===== config.mk =====
export PLATFORM = ihp-sg13g2
export DESIGN_NAME = alu_arbiter
export DESIGN_NICKNAME = d
export VERILOG_FILES = /design/src/rtl/alu_arbiter.sv
export SDC_FILE = /design/constraint.sdc
export NUM_CORES = 1
export LEC_CHECK = 0
export ABC_AREA = 1
export BUFFER_PORTS_ARGS = -buffer_cell sg13g2_buf_2
export CAP_MARGIN = 20
export CORE_ASPECT_RATIO = 0.75
export CORE_MARGIN = 30
export CORE_UTILIZATION = 35
export DETAILED_ROUTE_END_ITERATION = 16
export GPL_TIMING_DRIVEN = 0
export HOLD_SLACK_MARGIN = 0.08
export PLACE_DENSITY_LB_ADDON = 0.12
export SLEW_MARGIN = 15
export SYNTH_ARGS = -nofsm -noshare
export SYNTH_HDL_FRONTEND = slang
export SYNTH_SLANG_ARGS = --single-unit

===== constraint.sdc =====
create_clock -name clk -period 4.8 [get_ports clk]
set_clock_uncertainty 0.2 [all_clocks]
set_input_delay 0.48 -clock clk [delete_from_list [all_inputs] [get_ports clk]]
set_output_delay 0.48 -clock clk [all_outputs]
set_load 0.02 [all_outputs]

===== src/rtl/alu_arbiter.sv =====
// Two-requester front end for a shared ALU. It grants one operation at a time,
// runs it for one EXEC cycle, then holds the captured result until the owner takes it.
package CPU_package;
  localparam int unsigned ALU_DATA_WIDTH = 16;

  typedef enum logic [3:0] {
    ALU_ADD = 4'd0,
    ALU_SUB = 4'd1,
    ALU_AND = 4'd2,
    ALU_OR  = 4'd3,
    ALU_XOR = 4'd4,
    ALU_NOT = 4'd5,
    ALU_SHL = 4'd6,
    ALU_SHR = 4'd7,
    ALU_CPR = 4'd8
  } enum_alu_opcode_t;

  typedef struct packed {
    logic zero;
    logic carry;
    logic negative;
    logic overflow;
  } struct_alu_flag_t;
endpackage

module alu_arbiter
  import CPU_package::*;
#(
  parameter int unsigned DATA_WIDTH = ALU_DATA_WIDTH
) (
  input  logic                  clk,
  input  logic                  rst,
  input  logic                  req0_valid,
  output logic                  req0_ready,
  input  logic [DATA_WIDTH-1:0] req0_a,
  input  logic [DATA_WIDTH-1:0] req0_b,
  input  logic                  req0_carry,
  input  enum_alu_opcode_t      req0_opcode,
  input  logic                  req0_mode,
  input  logic                  req1_valid,
  output logic                  req1_ready,
  input  logic [DATA_WIDTH-1:0] req1_a,
  input  logic [DATA_WIDTH-1:0] req1_b,
  input  logic                  req1_carry,
  input  enum_alu_opcode_t      req1_opcode,
  input  logic                  req1_mode,
  output logic                  rsp0_valid,
  input  logic                  rsp0_ready,
  output logic                  rsp1_valid,
  input  logic                  rsp1_ready,
  output logic [DATA_WIDTH-1:0] rsp_data,
  output struct_alu_flag_t      rsp_flag,
  output logic [DATA_WIDTH-1:0] alu_in_a,
  output logic [DATA_WIDTH-1:0] alu_in_b,
  output logic                  alu_input_carry,
  output enum_alu_opcode_t      alu_opcode,
  output logic                  alu_mode,
  input  logic [DATA_WIDTH-1:0] alu_out,
  input  struct_alu_flag_t      alu_out_flag
);

  typedef enum logic [1:0] {IDLE, EXEC, RESP} state_t;

  state_t               state, state_nxt;
  logic                 last_grant;
  logic                 owner;
  logic                 grant0, grant1;
  logic                 accept;
  logic [DATA_WIDTH-1:0] op_a, op_b;
  logic                 op_carry;
  enum_alu_opcode_t     op_opcode;
  logic                 op_mode;

  assign alu_in_a        = op_a;
  assign alu_in_b        = op_b;
  assign alu_input_carry = op_carry;
  assign alu_opcode      = op_opcode;
  assign alu_mode        = op_mode;

  always_ff @(posedge clk or posedge rst) begin
    if (rst) state <= IDLE;
    else     state <= state_nxt;
  end

  // On a tie the requester that did not win last time gets the grant.
  always_comb begin
    grant0     = req0_valid && (!req1_valid || last_grant);
    grant1     = req1_valid && (!req0_valid || !last_grant);
    state_nxt  = state;
    accept     = 1'b0;
    req0_ready = 1'b0;
    req1_ready = 1'b0;
    rsp0_valid = 1'b0;
    rsp1_valid = 1'b0;
    case (state)
      IDLE: begin
        // Readys are combinational, so they are masked while reset is held.
        req0_ready = grant0 && !rst;
        req1_ready = grant1 && !rst;
        if (grant0 || grant1) begin
          accept    = 1'b1;
          state_nxt = EXEC;
        end
      end
      EXEC: state_nxt = RESP;
      RESP: begin
        rsp0_valid = !owner;
        rsp1_valid = owner;
        if (owner ? rsp1_ready : rsp0_ready) state_nxt = IDLE;
      end
      default: state_nxt = IDLE;
    endcase
  end

  always_ff @(posedge clk or posedge rst) begin
    if (rst) begin
      last_grant <= 1'b1;
      owner      <= 1'b0;
      op_a       <= '0;
      op_b       <= '0;
      op_carry   <= 1'b0;
      op_opcode  <= enum_alu_opcode_t'('0);
      op_mode    <= 1'b0;
      rsp_data   <= '0;
      rsp_flag   <= '0;
    end else begin
      if (accept) begin
        owner      <= grant1;
        last_grant <= grant1;
        op_a       <= grant1 ? req1_a      : req0_a;
        op_b       <= grant1 ? req1_b      : req0_b;
        op_carry   <= grant1 ? req1_carry  : req0_carry;
        op_opcode  <= grant1 ? req1_opcode : req0_opcode;
        op_mode    <= grant1 ? req1_mode   : req0_mode;
      end
      if (state == EXEC) begin
        rsp_data <= alu_out;
        rsp_flag <= alu_out_flag;
      end
    end
  end

endmodule


Yosys cells after proc, flatten, opt, wreduce, memory -nomap -nowiden. Cells that the tools add are included.

Bits in registers: 62. Bits of input ports: 102.

Equal/unequal tests: 4. Multiplexer cells: 15. Reductions and logical operators: 14.

Operators by type and width (count): two-way mux 16 bit (2); two-way mux 1 bit (9); one-hot mux 2 bit (3 select lines) (1); zero test 1 bit (5); logical AND 1 bit (4); two-way mux 2 bit (2); two-way mux 4 bit (1); != test 2 bit (second input constant) (2); logical OR 1 bit (3); equality test 2 x 1 -> 1 bit (second input constant) (1); equality test 2 bit (second input constant) (1); zero test 2 bit (1); AND reduction 2 bit (1).

Depth between registers and ports, before layout. Gate-level depths: netlist (run 1).

Depth after elaboration: 6. Gate-level depth with buffers: 6.

Worst setup path before layout (run 1). No wires, ideal clock.

Path kind: input to output. Start: input rst. End: output req1_ready. Data arrival time: 1.767 ns. Data required time: 4.120 ns. Setup slack: 2.353 ns. Stages: 2. Path through: inv_1 -> and3_1.

Word-level cells in the longest chain between the ends: 3.

Ends and longest elaborated chain: start: declaration (line 32) `input logic rst,`; zero test 1 bit (no source line); logical AND 1 bit (line 99) `req1_ready = grant1 && !rst;`; two-way mux 1 bit (line 95) `case (state)`; end: declaration (line 41) `output logic req1_ready,`.

Every way passes these cells.

Final worst setup path (run 1).
Start: input rst. End: output req0_ready.

Word-level cells in the longest chain between the ends: 3.

Ends and longest elaborated chain: zero test 1 bit (no source line); logical AND 1 bit (line 98) `req0_ready = grant0 && !rst;`; two-way mux 1 bit (line 95); end: declaration (line 34) `output logic req0_ready,`.

Every way passes these cells.

==> flow_summary.json, run 1 <==
{
  "maxCapViolations": 0,
  "synthTopCellsByArea": "dfrbpq_1 (58%), nand3_1 (20%), mux2_1 (7.0%)",
  "placedCellCount": 477,
  "die_w_um": 201,
  "clkPwrFrac_pct": 25.9,
  "yosysWarnings": 1,
  "cpMostUsedCell": "buf_1",
  "critPathLaunch": "rst",
  "grt_pass1_wl_um": 24000,
  "syn_nets": 383,
  "finalHoldViolations": 0,
  "r2r-end": "alu_in_b[2]$_DFFE_PP0P_",
  "antenna_found_initial": 0,
  "period_share_pct": 47.3,
  "vias": 2743,
  "relSlewSlack_pct": 88.6,
  "rsz0062_at_grt": "false",
  "period_minus_slack_ps": 2270,
  "syn_avg_cell_area_um2": 18.5,
  "grt.overflow.total": 0,
  "port_buffers": 163,
  "layout_commonest_cell": "buf_2",
  "finalNonFillerCells": 496,
  "violations": "max-fanout violations",
  "firstDrtPassIters": 4,
  "powerDensity_nw_per_um2": 346,
  "synth_cells": 281,
  "critPathArrivalTime_ps": 1590,
  "worst_pin_slew_ps": 286,
  "syn_to_final_growth_pct": 47.7,
  "p_leak_nw": 472,
  "clk_path_buf_depth": 2,
  "crit_fanout": 8,
  "numClockSinks": 62,
  "cp-endpoint": "req0_ready",
  "max_freq_ghz": 0.440,
  "multi_input_area_um2": 1840,
  "cts_made_buffers": 17,
  "r2r_start": "state[0]$_DFFE_PP0P_",
  "finalSetupViolCount": 0,
  "cts.clk_slew.worst_paths_ps": 30,
  "totalNegativeSetupSlack_ps": 0,
  "grt_use_total_pct": 6.93,
  "ys_seq_area_share_pct": 58.5,
  "pin_count": 164,
  "taps": 0,
  "postRouteAntennaNets": 0,
  "status": "complete, but fails checks",
  "vdd_drop_max_uv": 8250,
  "route.detailed.drc": 0,
  "dieArea_um2": 33200,
  "critPathTopFamily": "buffers and inverters",
  "nets": 598,
  "synth_area_leader_cell": "dfrbpq_1",
  "switchingPower_mw": 0.737,
  "reg2regPathDepth": 7,
  "crit_required_ps": 4120,
  "root_buffer": "buf_8",
  "final_cell_mix": "buf_2 (173), nand3_1 (115), dfrbpq_1 (62), nand2_1 (41), buf_1 (39)",
  "die_h_um": 166,
  "n_fill_cell": 828,
  "cts_setup_buffers": 0,
  "drive_gt1_share_pct": 40.1,
  "maxSlewViolCount": 0,
  "initial_core_util_pct": 36.3,
  "worst-setup-path-type": "in -> out",
  "core_area_um2": 14300,
  "antenna_cells": 0,
  "drv_fanout": 1,
  "r2r_slack_ps": 3330,
  "crit_path_end_kind": "output pin",
  "synth-seq-cells": 62,
  "start_kind": "input port",
  "cp.buffers_inverters": 7,
  "metal2Wirelength_um": 8590,
  "cts_tree": "built",
  "insertion_delay_ps": 290,
  "route.metal4.wl_um": 76,
  "routed_via_density": 5.53,
  "cpMaxStageDelayCell": "buf_1",
  "hpwl_um": 14400,
  "cts_resized": 0,
  "wire_per_inst_um": 34.5,
  "seq_area_um2": 3040,
  "p_int_mw": 1.92,
  "globalplace.congestion": 0.554,
  "grt_pass1_vias": 3102,
  "crit_chain": "buf_2, inv_1, buf_1, buf_1, buf_1, buf_1, and2_1, buf_2",
  "rows": 27,
  "cpPeakStageDelay_ps": 260,
  "hold_buffers": 0,
  "synth_top_area_share_pct": 58.5,
  "initialDrtViolationCount": 113,
  "cp_num_cells": 8,
  "ctsHtreeMaxLevel": 4,
  "comb_power_share_pct": 31.4,
  "synth.distinct_cells": 18,
  "min_path_type": "reg -> reg",
  "syn_area_um2": 5200,
  "power_frac_seq_pct": 42.7,
  "grt_max_degree": 17,
  "wl_metal3_um": 8450,
  "routed_wl_um": 17100,
  "p_sw_share_pct": 27.8
}
==> power groups by stage <==
stage	Clock, mW	Sequential (mW)	Combinational, mW
after floorplan	0	1.26	0.352
after global placement	0	1.14	0.816
after detailed placement	0	1.14	0.859
after CTS	0.699	1.14	0.857
after global routing	0.721	1.15	0.920
final	0.689	1.13	0.833
==> worst min-delay path, stage by stage (launching register included) <==
cell and delay, ps:
dfrbpq_1 180, inv_1 50, a21oi_1 50
==> layout make-up <==
class | count | share of cell area (%)
inverters | 7 | 0.496
flip-flops and latches | 62 | 39.6
repair buffers | 196 | 22.4
clock buffers | 17 | 9.76
plain buffers | 23 | 3.66
clock inverters | 2 | 0.142
multi-input cells | 189 | 24.0
==> sequential cells by signal, indices dropped and copies added, names as in the netlist, 2 cells and up <==
register,flops
alu_in_a,16
alu_in_b,16
rsp_data,16
alu_opcode,4
rsp_flag,4
state,2
==> through the flow <==
step / power (mW) / instance area (µm²) / hold slack, ps / worst slack (ps) / utilization [%]
6_report: 2.66 / 7670 / 110 / 2530 / 53.7
5_1_grt: 2.80 / 7670 / 124 / 2390 / 53.7
4_1_cts: 2.69 / 7670 / 111 / 2490 / 53.7
3_5_place_dp: 2.00 / 6910 / 103 / 2510 / 48.3
3_3_place_gp: 1.95 / 6680 / 92.3 / 1780 / 46.7
2_1_floorplan: 1.61 / 5200 / 79.6 / 2350 / -
==> kinds of logic after synthesis <==
| logic type | after synthesis | share of synthesized area, % |
|---|---|---|
| DFF | 62 | 58.5 |
| buffers and inverters | 30 | 6.15 |
| muxes | 20 | 6.98 |
| AOI/OAI and AO/OA | 3 | 0.558 |
| and+or+nand+nor | 166 | 27.9 |
==> worst min-delay path by stage <==
stage                       startpoint                 endpoint  slack (ps)  cells past startpoint
6_report             owner$_DFFE_PP0P_        owner$_DFFE_PP0P_         110                      2
5_1_grt        rsp_data[5]$_DFFE_PP0P_  rsp_data[5]$_DFFE_PP0P_         120                      1
4_1_cts         last_grant$_DFFE_PP1P_   last_grant$_DFFE_PP1P_         110                      2
3_5_place_dp    last_grant$_DFFE_PP1P_   last_grant$_DFFE_PP1P_         100                      2
3_3_place_gp         owner$_DFFE_PP0P_        owner$_DFFE_PP0P_          90                      2
2_1_floorplan        owner$_DFFE_PP0P_        owner$_DFFE_PP0P_          80                      2
==> cell usage after synthesis <==
cell	count
nand3_1	115
dfrbpq_1	62
nand2_1	41
mux2_1	20
buf_2	10
inv_1	7
buf_1	6
buf_8	5
and2_1	2
buf_4	2
nand2b_1	2
nor3_1	2
nor3_2	2
a21oi_1	1
a22oi_1	1
and3_1	1
nor2_1	1
o21ai_1	1
==> metal layers <==
metal	GRT usage, %	vias up	share of wire (%)
Metal1	-	1459	-
Metal2	15.9	1264	50
Metal3	12.2	20	49
Metal4	0	0	0.44
Metal5	0	-	0
Power figures use the tool's default switching activity.
==> run 2: changes to the inputs <==
==> constraint.sdc (replaced) <==
create_clock -name clk -period 2.2 [get_ports clk]
set_clock_uncertainty 0.2 [all_clocks]
set_input_delay 0.22 -clock clk [delete_from_list [all_inputs] [get_ports clk]]
set_output_delay 0.22 -clock clk [all_outputs]
set_load 0.02 [all_outputs]
==> flow_summary.json, run 2 (synthesis results as in run 1) <==
{
  "initialDrtViolationCount": 163,
  "crit_required_ps": 1780,
  "start_kind": "input port",
  "port_buffers": 163,
  "r2r_start": "state[0]$_DFFE_PP0P_",
  "finalHoldViolations": 0,
  "grt_pass1_vias": 3466,
  "cts_setup_buffers": 0,
  "hpwl_um": 14400,
  "r2r-end": "alu_opcode[2]$_DFFE_PP0P_",
  "final_cell_mix": "buf_2 (174), nand3_1 (115), dlygate4sd3_1 (99), dfrbpq_1 (62), nand2_1 (41)",
  "p_leak_nw": 410,
  "globalplace.congestion": 0.554,
  "cts_tree": "built",
  "place_area_um2": 6910,
  "holdPathStages": 4,
  "p_sw_share_pct": 26.7,
  "antenna_cells": 0,
  "clk_path_buf_depth": 2,
  "max_freq_ghz": 0.486,
  "root_buffer": "buf_8",
  "taps": 0,
  "wl_metal3_um": 8700,
  "cts_made_buffers": 17,
  "routed_wl_um": 18600,
  "routed_via_density": 5.33,
  "rows": 27,
  "n_fill_cell": 707,
  "min_path_type": "in -> reg",
  "crit_fanout": 8,
  "reg2regPathDepth": 8,
  "violations": "max-fanout violations",
  "holdWs_ps": 108,
  "metal2Wirelength_um": 9690,
  "critPathLaunch": "rst",
  "period_minus_slack_ps": 2060,
  "layout_setup_ws_ps": 141,
  "clkPwrFrac_pct": 23.5,
  "initial_core_util_pct": 36.3,
  "comb_power_share_pct": 37.7,
  "die_w_um": 201,
  "p_int_mw": 4.70,
  "switchingPower_mw": 1.71,
  "grt_pass1_wl_um": 26500,
  "pin_count": 164,
  "powerDensity_nw_per_um2": 690,
  "maxCapViolations": 0,
  "ctsHtreeMaxLevel": 4,
  "worst_pin_slew_ps": 288,
  "postRouteAntennaNets": 0,
  "drv_fanout": 1,
  "layout_commonest_cell": "buf_2",
  "maxSlewViolCount": 0,
  "finalSetupViolCount": 0,
  "drive_gt1_share_pct": 33.6,
  "wire_per_inst_um": 31.2,
  "grt.overflow.total": 0,
  "crit_path_end_kind": "output pin",
  "rsz0062_at_grt": "false",
  "power_frac_seq_pct": 38.8,
  "grt_use_total_pct": 7.49,
  "route.metal4.wl_um": 196,
  "vias": 3171,
  "syn_to_final_growth_pct": 78.8,
  "antenna_found_initial": 0,
  "status": "complete, but fails checks",
  "core_area_um2": 14300,
  "route.detailed.drc": 0,
  "p_total_mw": 6.41,
  "grt_max_degree": 17,
  "nets": 697,
  "insertion_delay_ps": 290,
  "vdd_drop_max_uv": 11300,
  "worst-setup-path-type": "in -> out",
  "final_util_pct": 65.0,
  "period_share_pct": 93.6,
  "numClockSinks": 62,
  "dieArea_um2": 33200,
  "cts.clk_slew.worst_paths_ps": 30,
  "die_h_um": 166,
  "dp_slack_ps": 427,
  "firstDrtPassIters": 4,
  "fin_area_um2": 9290,
  "critPathArrivalTime_ps": 1640,
  "cp-endpoint": "req0_ready",
  "relSlewSlack_pct": 88.5,
  "r2r_slack_ps": 370
}
-- run 2: changes by cell type in the layout (fill, tap and decap cells not counted), sizes merged --
cell / previous run / this run
dlygate4sd3: 0 / 99
-- run 2: final cells by class --
class | instances | area, µm² | share of cell area [%]
Timing Repair Buffer | 295 | 3340 | 35.9
Sequential cell | 62 | 3040 | 32.7
Multi-Input combinational cell | 189 | 1840 | 19.8
Clock buffer | 17 | 749 | 8.06
Buffer | 23 | 281 | 3.03
Inverter | 7 | 38.1 | 0.410
Clock inverter | 2 | 10.9 | 0.117
-- run 2: worst min-delay path by stage --
stage                       startpoint                 endpoint  slack [ps]
4_1_cts                     req0_valid   last_grant$_DFFE_PP1P_         110
6_report                    req0_valid   last_grant$_DFFE_PP1P_         110
3_3_place_gp         owner$_DFFE_PP0P_        owner$_DFFE_PP0P_          90
5_1_grt        rsp_data[5]$_DFFE_PP0P_  rsp_data[5]$_DFFE_PP0P_         120
2_1_floorplan        owner$_DFFE_PP0P_        owner$_DFFE_PP0P_          80
3_5_place_dp    last_grant$_DFFE_PP1P_   last_grant$_DFFE_PP1P_         100
-- run 2: power by group through the flow --
stage / Clock [mW] / Sequential, mW / Combinational, mW
2_1_floorplan: 0 / 2.75 / 0.768
3_3_place_gp: 0 / 2.48 / 1.78
3_5_place_dp: 0 / 2.48 / 1.87
4_1_cts: 1.53 / 2.48 / 2.43
5_1_grt: 1.57 / 2.52 / 2.62
6_report: 1.51 / 2.49 / 2.42
-- run 2: repair_timing --
| item | 4_1_cts | 5_1_grt |
|---|---|---|
| resized for setup | 0 | 1 |
| hold endpoints to repair | 60 | 0 |
| setup endpoints to repair | 0 | 1 |
| hold buffers | 99 | 0 |
-- run 2: worst max-delay path, cell delays in order --
cell and delay (ps):
dlygate4sd3_1 360, buf_2 70, inv_1 30, buf_1 130
buf_1 180, buf_1 220, buf_2 210, and2_1 120
buf_2 100
-- run 2: through the flow --
step / cells / setup TNS (ps)
CTS: 595 / 0
global placement: 444 / -5850
floorplan: 281 / 0
global route: 595 / 0
finish: 595 / 0
detailed placement: 477 / 0
-- run 2: metal layers --
metal	share of wire [%]	vias to the layer above	track usage [%]
Metal5	0	-	0
Metal4	1.1	0	0
Metal3	47	38	12.5
Metal2	52	1469	18.1
Metal1	-	1664	-
==> run 3: changes to the inputs <==
--- a/config.mk
+++ b/config.mk
@@ -14,7 +14,6 @@
 export DETAILED_ROUTE_END_ITERATION = 16
 export GPL_TIMING_DRIVEN = 0
 export HOLD_SLACK_MARGIN = 0.08
-export PLACE_DENSITY_LB_ADDON = 0.12
 export SLEW_MARGIN = 15
 export SYNTH_ARGS = -nofsm -noshare
 export SYNTH_HDL_FRONTEND = slang
==> flow_summary.json, run 3 (synthesis results as in run 1) <==
{
  "status": "complete, but fails checks",
  "violations": "max-fanout violations",
  "relSlewSlack_pct": 87.6,
  "core_area_um2": 14300,
  "drive_gt1_share_pct": 33.4,
  "cpMostUsedCell": "buf_1",
  "cp.buffers_inverters": 7,
  "powerDensity_nw_per_um2": 688,
  "crit_chain": "dlygate4sd3_1, buf_2, inv_1, buf_1, buf_1, buf_1, and2_1, buf_2",
  "route.detailed.drc": 0,
  "syn_to_final_growth_pct": 78.8,
  "numClockSinks": 62,
  "grt_pass1_vias": 3561,
  "metal3_usage_pct": 12.0,
  "placedCellCount": 477,
  "maxCapViolations": 0,
  "multi_input_area_um2": 1840,
  "max_freq_ghz": 0.514,
  "maxSlewViolCount": 0,
  "r2r-end": "alu_in_b[6]$_DFFE_PP0P_",
  "grt_busiest_layer": "Metal2",
  "crit_required_ps": 1780,
  "cts_tree": "built",
  "finalHoldViolations": 0,
  "start_kind": "input port",
  "initialDrtViolationCount": 165,
  "critPathLaunch": "rst",
  "metal2Wirelength_um": 9970,
  "period_minus_slack_ps": 1940,
  "vdd_drop_max_uv": 5440,
  "totalNegativeSetupSlack_ps": 0,
  "dieArea_um2": 33200,
  "ctsHtreeMaxLevel": 4,
  "worst_pin_slew_ps": 310,
  "insertion_delay_ps": 290,
  "initial_core_util_pct": 36.3,
  "r2r_start": "state[0]$_DFFE_PP0P_",
  "hold_start": "req0_valid",
  "fin_area_um2": 9290,
  "firstDrtPassIters": 4,
  "min_path_type": "in -> reg",
  "die_w_um": 201,
  "cts_setup_buffers": 0,
  "cp-endpoint": "req0_ready",
  "grt_use_total_pct": 7.61,
  "final_cell_mix": "buf_2 (173), nand3_1 (115), dlygate4sd3_1 (99), dfrbpq_1 (62), nand2_1 (41)",
  "holdPathStages": 4,
  "critPathArrivalTime_ps": 1520,
  "routed_via_density": 5.39,
  "r2r_slack_ps": 370,
  "critPathTopFamily": "buffers and inverters",
  "hpwl_um": 14400,
  "port_buffers": 163,
  "wl_metal3_um": 8240,
  "route.metal4.wl_um": 620,
  "cpPeakStageDelay_ps": 360,
  "reg2regPathDepth": 8,
  "metal2_usage_pct": 18.6,
  "cts.clk_slew.worst_paths_ps": 30,
  "seq_area_um2": 3040,
  "rsz0062_at_grt": "false",
  "antenna_found_initial": 0,
  "cpMaxStageDelayCell": "dlygate4sd3_1",
  "die_h_um": 166,
  "taps": 0,
  "cts_made_buffers": 17,
  "pin_count": 164,
  "grt.overflow.total": 0,
  "dp_slack_ps": 573,
  "rows": 27,
  "cp_num_cells": 8,
  "n_fill_cell": 717,
  "crit_fanout": 8,
  "routed_wl_um": 18800,
  "finalSetupViolCount": 0,
  "globalplace.congestion": 0.566,
  "root_buffer": "buf_8",
  "metal4_usage_pct": 0.681,
  "grt_max_degree": 17,
  "layout_setup_ws_ps": 256,
  "drv_fanout": 1,
  "period_share_pct": 88.4,
  "postRouteAntennaNets": 0,
  "clk_path_buf_depth": 2,
  "antenna_cells": 0,
  "crit_path_end_kind": "output pin",
  "grt_pass1_wl_um": 27100,
  "worst-setup-path-type": "in -> out",
  "hold_buffers": 99,
  "cts_resized": 0,
  "layout_commonest_cell": "buf_2",
  "vias": 3209,
  "wire_per_inst_um": 31.7,
  "nets": 697,
  "finalNonFillerCells": 595,
  "p_leak_nw": 406,
  "place_area_um2": 6910
}
==> run 3: worst min path at each step <==
stage,to
2_1_floorplan,owner$_DFFE_PP0P_
3_3_place_gp,last_grant$_DFFE_PP1P_
3_5_place_dp,owner$_DFFE_PP0P_
4_1_cts,last_grant$_DFFE_PP1P_
5_1_grt,last_grant$_DFFE_PP1P_
6_report,last_grant$_DFFE_PP1P_
==> run 3: final cells by class <==
type	instances	share of cell area [%]
inverter	7	0.410
sequential	62	32.7
multi-input combinational	189	19.8
timing repair buffer	295	35.9
clock buffer	17	8.06
clock inverter	2	0.117
buffer	23	3.03
==> run 3: report_power, final <==
| part | internal [mW] | total (mW) | switching, mW |
|---|---|---|---|
| sequential | 2.30 | 2.48 | 0.187 |
| combinational | 1.32 | 2.42 | 1.10 |
| clock | 1.09 | 1.49 | 0.404 |
| total | 4.70 | 6.39 | 1.69 |
==> run 3: through the flow <==
step                      hold WS [ps]  power [mW]  util (%)
after global placement            94.2        4.24      46.7
after global routing              85.3        6.71      65.0
after CTS                          101        6.42      65.0
after detailed placement           105        4.35      48.3
final                              101        6.39      65.0
after floorplan                   79.6        3.52         -
==> run 3: worst min-delay path, stage by stage <==
cell and delay, ps:
buf_2 70, nand2_1 80, buf_1 110, a22oi_1 80
==> run 3: routing by layer <==
metal,vias to the layer above,share of wire (%)
Metal2,1482,53
Metal3,68,44
Metal4,0,3.3
Metal1,1659,-
Metal5,-,0
